## src/rtl/perm_drain_pkg.sv

```systemverilog
// Shared types for the permutation core and its output drain: FSM states,
// 5x5 lane geometry, and the 64-bit lane word.
package perm_drain_pkg;

  localparam int LANES = 25;
  localparam int DIM   = 5;

  typedef logic [2:0]  coord_t;
  typedef logic [63:0] lane_t;

  localparam coord_t COORD_MAX = coord_t'(DIM - 1);

  typedef enum logic [1:0] {
    ST_IDLE  = 2'd0,
    ST_SEND  = 2'd1,
    ST_FLUSH = 2'd2,
    ST_DONE  = 2'd3
  } state_e;

endpackage

```

## src/rtl/perm_drain_if.sv

```systemverilog
// Drain-side bundle: start/busy/done control, lane memory read port, and the
// output lane stream.
interface perm_drain_if;

  logic                  start;
  logic                  busy;
  logic                  done;
  perm_drain_pkg::coord_t rx;
  perm_drain_pkg::coord_t ry;
  perm_drain_pkg::lane_t  rd;
  // Stream handshake: pushout is valid, stopout is the inverse of ready. A lane
  // moves on a posedge where pushout=1 and stopout=0; while stopout=1 the
  // producer holds pushout, firstout and dout unchanged.
  logic                  pushout;
  logic                  stopout;
  logic                  firstout;
  perm_drain_pkg::lane_t  dout;

  modport master (
    input  start, rd, stopout,
    output busy, done, rx, ry, pushout, firstout, dout
  );

  modport slave (
    output start, rd, stopout,
    input  busy, done, rx, ry, pushout, firstout, dout
  );

endinterface

```

## src/rtl/perm_drain_xy5_cnt.sv

```systemverilog
// 5x5 lane pointer, x fastest; wraps from (4,4) back to (0,0).
module xy5_cnt
  import perm_drain_pkg::*;
(
  input  logic   clk,
  input  logic   rst,
  input  logic   clr,
  input  logic   inc,
  output coord_t x,
  output coord_t y,
  output logic   last
);

  always_ff @(posedge clk) begin
    if (rst || clr) begin
      x <= '0;
      y <= '0;
    end else if (inc) begin
      if (x == COORD_MAX) begin
        x <= '0;
        y <= (y == COORD_MAX) ? '0 : y + coord_t'(1);
      end else begin
        x <= x + coord_t'(1);
      end
    end
  end

  assign last = (x == COORD_MAX) && (y == COORD_MAX);

endmodule

```

## src/rtl/perm_drain.sv

```systemverilog
// Streams the 25 lanes of a finished permutation state out of memory through a
// one-deep output register with a valid/stop handshake.
module perm_drain
  import perm_drain_pkg::*;
(
  input  logic        clk,
  input  logic        rst,
  perm_drain_if.master bus,
  output state_e      state_dbg
);

  state_e state_q, state_d;
  coord_t ptr_x, ptr_y;
  logic   ptr_last;
  logic   load, drain, cnt_clr;
  logic   pushout_q, firstout_q;
  lane_t  dout_q;

  xy5_cnt u_ptr (
    .clk  (clk),
    .rst  (rst),
    .clr  (cnt_clr),
    .inc  (load),
    .x    (ptr_x),
    .y    (ptr_y),
    .last (ptr_last)
  );

  always_ff @(posedge clk) begin
    if (rst) state_q <= ST_IDLE;
    else     state_q <= state_d;
  end

  always_comb begin
    state_d = state_q;
    load    = 1'b0;
    drain   = 1'b0;
    cnt_clr = 1'b0;
    case (state_q)
      ST_IDLE: begin
        cnt_clr = 1'b1;
        if (bus.start) state_d = ST_SEND;
      end
      ST_SEND: begin
        // Refill whenever the register is empty or its lane leaves this edge.
        load = !pushout_q || !bus.stopout;
        if (load && ptr_last) state_d = ST_FLUSH;
      end
      ST_FLUSH: begin
        drain = pushout_q && !bus.stopout;
        if (drain) state_d = ST_DONE;
      end
      ST_DONE: state_d = ST_IDLE;
      default: state_d = ST_IDLE;
    endcase
  end

  always_ff @(posedge clk) begin
    if (rst) begin
      pushout_q  <= 1'b0;
      firstout_q <= 1'b0;
      dout_q     <= '0;
    end else if (load) begin
      pushout_q  <= 1'b1;
      firstout_q <= (ptr_x == '0) && (ptr_y == '0);
      dout_q     <= bus.rd;
    end else if (drain) begin
      pushout_q  <= 1'b0;
    end
  end

  assign bus.rx       = ptr_x;
  assign bus.ry       = ptr_y;
  assign bus.pushout  = pushout_q;
  assign bus.firstout = firstout_q;
  assign bus.dout     = dout_q;
  assign bus.busy     = (state_q == ST_SEND) || (state_q == ST_FLUSH);
  assign bus.done     = (state_q == ST_DONE);
  assign state_dbg    = state_q;

endmodule

```

## src/flat_wrapper.sv

```systemverilog
// flat-port wrapper written by rule: the top's interface ports become plain ports
module perm_drain_flat import perm_drain_pkg::*;
  (clk, rst, state_dbg, bus_start, bus_rd, bus_stopout, bus_busy, bus_done, bus_rx, bus_ry, bus_pushout, bus_firstout, bus_dout);
  perm_drain_if bus_i ();
  input  logic clk;
  input  logic rst;
  output state_e state_dbg;
  input wire logic [$bits(bus_i.start)-1:0] bus_start;
  input wire logic [$bits(bus_i.rd)-1:0] bus_rd;
  input wire logic [$bits(bus_i.stopout)-1:0] bus_stopout;
  output wire logic [$bits(bus_i.busy)-1:0] bus_busy;
  output wire logic [$bits(bus_i.done)-1:0] bus_done;
  output wire logic [$bits(bus_i.rx)-1:0] bus_rx;
  output wire logic [$bits(bus_i.ry)-1:0] bus_ry;
  output wire logic [$bits(bus_i.pushout)-1:0] bus_pushout;
  output wire logic [$bits(bus_i.firstout)-1:0] bus_firstout;
  output wire logic [$bits(bus_i.dout)-1:0] bus_dout;
  assign bus_i.start = bus_start;
  assign bus_i.rd = bus_rd;
  assign bus_i.stopout = bus_stopout;
  assign bus_busy = bus_i.busy;
  assign bus_done = bus_i.done;
  assign bus_rx = bus_i.rx;
  assign bus_ry = bus_i.ry;
  assign bus_pushout = bus_i.pushout;
  assign bus_firstout = bus_i.firstout;
  assign bus_dout = bus_i.dout;
  perm_drain u_core (.clk(clk), .rst(rst), .bus(bus_i), .state_dbg(state_dbg));
endmodule
```

## config.mk

```make
export PLATFORM = asap7
export DESIGN_NAME = perm_drain_flat
export DESIGN_NICKNAME = d
export VERILOG_FILES = /design/src/rtl/perm_drain_pkg.sv /design/src/rtl/perm_drain_if.sv /design/src/rtl/perm_drain_xy5_cnt.sv /design/src/rtl/perm_drain.sv /design/src/flat_wrapper.sv
export SDC_FILE = /design/constraint.sdc
export NUM_CORES = 1
export LEC_CHECK = 0
export ABC_AREA = 1
export BUFFER_PORTS_ARGS = -buffer_cell BUFx2_ASAP7_75t_R
export CAP_MARGIN = 20
export CORE_ASPECT_RATIO = 0.9
export CORE_MARGIN = 1.2
export CORE_UTILIZATION = 55
export CORNER = BC
export DETAILED_ROUTE_END_ITERATION = 8
export PLACE_DENSITY = 0.87
export RECOVER_POWER = 100
export SLEW_MARGIN = 20
export SYNTH_ARGS = -nofsm -noshare
export SYNTH_HDL_FRONTEND = slang
export SYNTH_SLANG_ARGS = --single-unit
```

## constraint.sdc

```tcl
# times in ps, capacitances in fF
create_clock -name clk -period 239 [get_ports clk]
set_input_delay 11.95 -clock clk [delete_from_list [all_inputs] [get_ports clk]]
set_output_delay 11.95 -clock clk [all_outputs]
set_load 5 [all_outputs]
```

==> impl_table.tex, run 1 <==
\begin{tabular}{lr}
\hline
Metric & Value \\
\hline
\multicolumn{2}{l}{\textbf{Synthesis}} \\
Area share of the largest cell type after synthesis & 0.427 \\
Adder-cell share of the synthesized area & 0 \\
Summed instance area of the synthesized netlist & 50.6 um\^{}2 \\
Dominant combinational cell family by area after synthesis & compound AO/OA/AOI/OAI gates \\
Net count after synthesis & 425 \\
Part of the Yosys area used for sequential elements & 0.427 \\
Xor and xnor area share after synthesis & 0.00634 \\
Cells taking the most area after synthesis & DFFHQNx1 (43\%), AOI211x1 (22\%), NOR2x1 (13\%) \\
Synth cell types & 24 \\
Fraction of the mapped netlist area in compound gates & 0.259 \\
Syn. warnings & 1 \\
Most area-hungry cell type in the Yosys netlist & DFFHQNx1 \\
Post-Syn Instances & 357 \\
Syn Area/Cell & 0.142 um\^{}2 \\
Share of synthesized cell area in and, or, nand and nor gates & 0.182 \\
Number of synthesized register bits & 74 \\
\multicolumn{2}{l}{\textbf{Detailed routing}} \\
Number of nets with antenna violations after routing & 0 \\
Drt first-iter violations & 89 \\
Routed vias & 3983 \\
Wire length after detailed routing & 1170 um \\
DRT Pass-1 Iters & 4 \\
DRC violation count after routing & 0 \\
Mean routed wirelength per cell & 1.68 um \\
Average vias per placed instance & 5.72 \\
\multicolumn{2}{l}{\textbf{Setup path}} \\
CP Class & reg -> reg \\
Required time at the worst-slack endpoint & 272 ps \\
Endpoint type of the worst setup path & flop \\
CP arrival & 255 ps \\
Startpoint kind of the worst setup timing path & flop \\
Maximum fanout along the worst path & 58 \\
\multicolumn{2}{l}{\textbf{Pwr}} \\
Power density normalized to cell area & 16100 nW/um\^{}2 \\
Leakage power & 35.7 nW \\
Max IR drop VDD & 0.00560 V \\
\multicolumn{2}{l}{\textbf{Final layout}} \\
Area growth syn-to-layout & 41.8\% \\
Commonest non-fill, non-tap cell in the layout & BUFx2 \\
Number of diodes & 0 \\
Total area of multi-input combinational cells & 22.5 um\^{}2 \\
Fraction of layout instances using a drive strength above 1 & 0.486 \\
Most frequent cells in the layout & BUFx2 (287), NOR2x1 (79), INVx1 (76), DFFHQNx1 (74), AOI211x1 (65) \\
Filler instances & 382 \\
Storage element area & 21.6 um\^{}2 \\
NumNets Final & 694 \\
Final Core Density & 0.801 \\
\multicolumn{2}{l}{\textbf{Clock network}} \\
Number of buffers between clock root and the deepest sink & 2 \\
Clock insertion delay at the later pin of the skew report & 45 ps \\
CTS Root Buffer Type & BUFx2 \\
Number of buffers inserted to repair setup after CTS & 0 \\
Htree depth & 3 \\
Number of sinks handled by clock tree synthesis & 74 \\
TritonCTS clock tree & built \\
Clock transition at the registers of the reported paths & 27 ps \\
CTS buffer count & 9 \\
\multicolumn{2}{l}{\textbf{Floorplan}} \\
DIE AREA & 144 um\^{}2 \\
Num ports & 144 \\
Initial cell density of the core & 0.565 \\
Die X & 12.5 um \\
Height of the chip & 11.5 um \\
Row count & 33 \\
Core box area & 89.5 um\^{}2 \\
\multicolumn{2}{l}{\textbf{Timing}} \\
Worst Hold Slack & 1.53 ps \\
Clock Skew & 4.13 ps \\
Total Negative Setup Slacks & 0 ps \\
Tightest slew margin relative to the limit & 0.574 \\
Shortest clock period the worst path allows after layout & 221 ps \\
Maximum clock frequency & 4520 MHz \\
Actual transition at the worst max-transition pin & 136 ps \\
Max-slew violations & 0 \\
Count of final hold-check violations & 0 \\
Final setup violation count & 0 \\
Final worst path period share & 0.926 \\
RSZ-0062 raised after global routing & no \\
\multicolumn{2}{l}{\textbf{GRT}} \\
Vias in the first global route & 4085 \\
Pin count of the biggest net entering global routing & 60 \\
Gr ovfl total & 0 \\
All-Layer GR Usage & 0.0985 \\
Wire length of the first global-routing pass & 1850 um \\
\multicolumn{2}{l}{\textbf{Placed design}} \\
Total of buffers placed on input and output ports & 143 \\
Hpwl dp & 744 um \\
Weighted congestion at the end of routability-driven global placement & 0.551 \\
\multicolumn{2}{l}{\textbf{Run}} \\
Max-cap violation count & 0 \\
\multicolumn{2}{l}{\textbf{Hold path}} \\
HP Class & in -> reg \\
\multicolumn{2}{l}{\textbf{Outcome}} \\
Result of the run & completed \\
\hline
\end{tabular}
## cells by family (layout without fill, tap and decap cells)
family / count (synthesis) / after routing
AND/OR/NAND/NOR: 102 / 102
buffers and inverters: 99 / 372
AO/OA/AOI/OAI: 80 / 80
flip-flops: 74 / 74
XOR/XNOR: 2 / 2
## critical path: stages, from the launching register on
cell and delay [ps]:
DFFHQNx1 63, INVx4 11, NOR2x1 11, NAND2x1 22
BUFx6f 28, NOR2x1 22, AOI211x1 14
## path summary, 6_finish.rpt
| kind | depth (start not counted) | slack [ps] | from | end |
|---|---|---|---|---|
| worst min register to register | 1 | 41 | u_core.bus.dout[13] | u_core.bus.dout[13] |
| worst max register to register | 6 | 18 | u_core.state_dbg[1] | u_core.bus.dout[14] |
| worst min-delay path | 2 | 2 | rst | u_core.bus.dout[42] |
| worst max-delay path | 6 | 18 | u_core.state_dbg[1] | u_core.bus.dout[14] |
## power breakdown
| part | total [W] | internal [W] | leakage, nW | switching [W] |
|---|---|---|---|---|
| clock | 0.000323 | 0.000164 | 1.34 | 0.000159 |
| combinational | 0.000298 | 0.000125 | 22.4 | 0.000173 |
| sequential | 0.000537 | 0.000511 | 12.0 | 0.0000257 |
## sequential cells by signal, indices dropped and copies added, names as in the netlist
register	count
u_core.u_ptr.x	3
u_core.u_ptr.y	3
u_core.bus.pushout	1
u_core.bus.dout	64
u_core.state_dbg	2
u_core.bus.firstout	1
## stage by stage
stage | cells | setup slack (ps) | total power, W | instance area [um^2]
after global placement | 549 | 52.1 | 0.000799 | 60.5
final | 696 | 17.7 | 0.00116 | 71.7
after global routing | 696 | 14.6 | 0.00119 | 71.7
after floorplan | 357 | 71.1 | 0.000737 | 50.6
after CTS | 678 | 42.0 | 0.00115 | 70.5
after detailed placement | 549 | 49.3 | 0.000802 | 60.5
## final cells by class
cell class              instances  area share
clock buffers                  15      0.0238
inverters                      77      0.0476
multi-input cells             184       0.313
flip-flops and latches         74       0.301
well taps                      66      0.0269
repair buffers                280       0.287
## per-layer routing
metal / track usage / up-vias / wire length, um / share of wire
M5: 0.0607 / 2 / 104 / 0.089
M1: - / 1661 / - / -
M7: 0 / - / 0 / 0
M6: 0 / 2 / 0 / 0
M2: 0.186 / 2003 / 382 / 0.33
M3: 0.205 / 212 / 584 / 0.50
M4: 0.0284 / 103 / 97 / 0.083
## Yosys cell counts
cell type	number
BUFx4f	1
AND3x1	1
AOI211x1	65
NOR2x2	1
OR2x2	1
AO21x1	1
NAND2x1	12
INVx2	2
AND2x2	5
NOR2x1	78
XNOR2x2	2
NOR3x1	1
BUFx12f	6
AOI21x1	6
BUFx6f	1
AND4x1	1
NAND2x2	2
BUFx2	7
INVx1	74
DFFHQNx1	74
OAI21x1	7
BUFx3	7
OA21x2	1
INVx4	1
## what timing repair did
action,4_1_cts,5_1_grt
hold buffers,114,18
gates resized for setup,0,0
hold endpoints to repair,66,10
No activity file was read; power rests on OpenSTA's default activity.
==> inputs of run 2 (changes only) <==
Settings changed: CORE_ASPECT_RATIO 0.9 to unset.
==> impl_table.tex, run 2 (synthesized netlist as in run 1, its figures left out) <==
\begin{tabular}{lr}
\hline
Metric & Value \\
\hline
\multicolumn{2}{l}{\textbf{Timing}} \\
Total Negative Setup Slacks & 0 ps (unchanged) \\
Final setup violation count & 0 (unchanged) \\
Maximum clock frequency & 4430 MHz (-1.9\%) \\
Count of final hold-check violations & 0 (unchanged) \\
Final worst path period share & 0.944 (+0.0183) \\
Max-slew violations & 0 (unchanged) \\
Actual transition at the worst max-transition pin & 85.5 ps (-50.8 ps) \\
Tightest slew margin relative to the limit & 0.733 (+0.159) \\
Clock Skew & 3.88 ps (-0.243 ps) \\
RSZ-0062 raised after global routing & no \\
Shortest clock period the worst path allows after layout & 226 ps (+4.38 ps) \\
\multicolumn{2}{l}{\textbf{Setup path}} \\
Endpoint type of the worst setup path & flop \\
CP peak stage delay & 63 ps (about the same) \\
Startpoint kind of the worst setup timing path & flop \\
Maximum fanout along the worst path & 46 (-21\%) \\
Buffers \& Inverters on Critical Path & 3 (+1) \\
Stages on the worst setup path & 7 (+1) \\
CP arrival & 266 ps (+11 ps) \\
R2R cell count & 7 (+1) \\
CP Launch Point & u\_core.state\_dbg[1] \\
CP Class & reg -> reg \\
Required time at the worst-slack endpoint & 279 ps (+7 ps) \\
Crit path max-delay cell type & DFFHQNx1 \\
Crit Reg-Reg Startpoint & u\_core.state\_dbg[1] \\
Cell family contributing the most delay on the critical path & buffers and inverters \\
Cells traversed along the worst timing path & INVx4, NOR2x2, NAND2x1, BUFx6f, NOR2x1, AOI211x1, BUFx2 \\
\multicolumn{2}{l}{\textbf{Clock network}} \\
Resized cells post-CTS & 0 (unchanged) \\
CTS Root Buffer Type & BUFx2 \\
Number of buffers inserted to repair setup after CTS & 0 (unchanged) \\
CTS buffer count & 9 (unchanged) \\
TritonCTS clock tree & built \\
Number of sinks handled by clock tree synthesis & 74 (unchanged) \\
Clock insertion delay at the later pin of the skew report & 46 ps (about the same) \\
Clock transition at the registers of the reported paths & 31 ps (+4 ps) \\
Number of buffers between clock root and the deepest sink & 2 (unchanged) \\
Htree depth & 3 (unchanged) \\
\multicolumn{2}{l}{\textbf{Placed design}} \\
Instance area after placement & 60.8 um\^{}2 (+0.48\%) \\
Hpwl dp & 809 um (+8.7\%) \\
Weighted congestion at the end of routability-driven global placement & 0.521 (-5.5\%) \\
Total of buffers placed on input and output ports & 143 (unchanged) \\
\multicolumn{2}{l}{\textbf{Hold path}} \\
Hold Path Cell Cnt & 5 (+3) \\
Worst Min Path Start & bus\_rd[49] \\
HP Class & in -> reg \\
\multicolumn{2}{l}{\textbf{GRT}} \\
Wire length of the first global-routing pass & 1930 um (+4.2\%) \\
All-Layer GR Usage & 0.101 (+0.00239) \\
Pin count of the biggest net entering global routing & 47 (-22\%) \\
Vias in the first global route & 4258 (+4.2\%) \\
Gr ovfl total & 0 (unchanged) \\
\multicolumn{2}{l}{\textbf{Detailed routing}} \\
Mean routed wirelength per cell & 1.77 um (+5.3\%) \\
Drt first-iter violations & 119 (+34\%) \\
Average vias per placed instance & 5.89 (+2.9\%) \\
Wire length after detailed routing & 1280 um (+9.4\%) \\
DRT Pass-1 Iters & 4 (unchanged) \\
Number of nets with antenna violations after routing & 0 (unchanged) \\
Routed vias & 4258 (+6.9\%) \\
DRC violation count after routing & 0 (unchanged) \\
\multicolumn{2}{l}{\textbf{Final layout}} \\
Most frequent cells in the layout & BUFx2 (309), NOR2x1 (78), INVx1 (76), DFFHQNx1 (74), AOI211x1 (65) \\
Commonest non-fill, non-tap cell in the layout & BUFx2 \\
NumNets Final & 718 (+3.5\%) \\
Flip-flop count of the largest register, all copies and words added & 64 (unchanged) \\
Number of diodes & 0 (unchanged) \\
Filler instances & 343 (-10\%) \\
Fraction of layout instances using a drive strength above 1 & 0.507 (+0.0212) \\
Final design area excluding fillers & 74.0 um\^{}2 (+3.2\%) \\
Area growth syn-to-layout & 46.3\% \\
\multicolumn{2}{l}{\textbf{Pwr}} \\
Max IR drop VDD & 0.00562 V (+0.38\%) \\
Leakage power & 37.5 nW (+4.8\%) \\
Power density normalized to cell area & 16600 nW/um\^{}2 (+3.0\%) \\
\multicolumn{2}{l}{\textbf{Floorplan}} \\
Height of the chip & 12.0 um (+4.3\%) \\
Die X & 12.0 um (-4.1\%) \\
DIE AREA & 144 um\^{}2 (about the same) \\
Core box area & 87.2 um\^{}2 (-2.5\%) \\
Num ports & 144 (unchanged) \\
Row count & 34 (+3.0\%) \\
Initial cell density of the core & 0.580 (+0.0145) \\
\multicolumn{2}{l}{\textbf{Outcome}} \\
Result of the run & completed \\
\multicolumn{2}{l}{\textbf{Run}} \\
Max-cap violation count & 0 (unchanged) \\
\hline
\end{tabular}
[run 2: changes by cell type in the layout (fill, tap and decap cells not counted), sizes merged]
cell and change:
INV +1, BUF +24
[run 2: repair_timing]
item / 4_1_cts / 5_1_grt
endpoints found under the setup margin: 0 / 0
hold buffers: 115 / 39
endpoints found under the hold margin: 66 / 23
[run 2: path summary, 6_finish.rpt]
path / slack, ps / end
worst max-delay path: 13 / u_core.bus.dout[28]
worst min-delay path: 1 / u_core.bus.dout[49]
worst max register to register: 13 / u_core.bus.dout[28]
worst min register to register: 41 / u_core.bus.dout[0]
[run 2: metal layers]
| layer | global-route usage | part of all wire | vias to the layer above | wire [um] |
|---|---|---|---|---|
| M7 | 0 | 0 | - | 0 |
| M6 | 0 | 0 | 0 | 0 |
| M5 | 0.0532 | 0.074 | 0 | 95 |
| M4 | 0.0300 | 0.072 | 105 | 92 |
| M3 | 0.224 | 0.54 | 265 | 693 |
| M2 | 0.182 | 0.31 | 2178 | 398 |
| M1 | - | - | 1710 | - |
[run 2: worst min-delay path: stages]
cell and delay, ps:
BUFx2 10, BUFx2 12, BUFx2 13, NOR2x1 8, AOI211x1 7
[run 2: power breakdown]
part,total (W),leakage (nW),internal (W),switching [W]
registers,0.000537,12.0,0.000511,0.0000263
clock network,0.000383,1.76,0.000213,0.000170
logic,0.000310,23.7,0.000132,0.000178
total,0.00123,37.5,0.000856,0.000374
[run 2: layout make-up]
cell class,instances,area [um^2],share of cell area
Timing Repair Buffer,304,22.4,0.303
Sequential cell,74,21.6,0.292
Clock buffer,15,2.03,0.0274
Multi-Input combinational cell,184,22.5,0.304
Tap cell,68,1.98,0.0268
Clock inverter,1,0.0729,0.000985
Inverter,77,3.41,0.0461
[run 2: through the flow]
stage / hold slack, ps / utilization / cells / power, W / worst slack (ps)
6_report: 1.28 / 0.848 / 723 / 0.00123 / 13.3
3_5_place_dp: 28.6 / 0.697 / 553 / 0.000804 / 53.2
2_1_floorplan: 14.3 / - / 357 / 0.000737 / 71.1
4_1_cts: -21.9 / 0.817 / 684 / 0.00121 / 37.8
5_1_grt: -0.0522 / 0.848 / 723 / 0.00126 / 11.6
3_3_place_gp: 27.4 / 0.697 / 553 / 0.000800 / 57.3
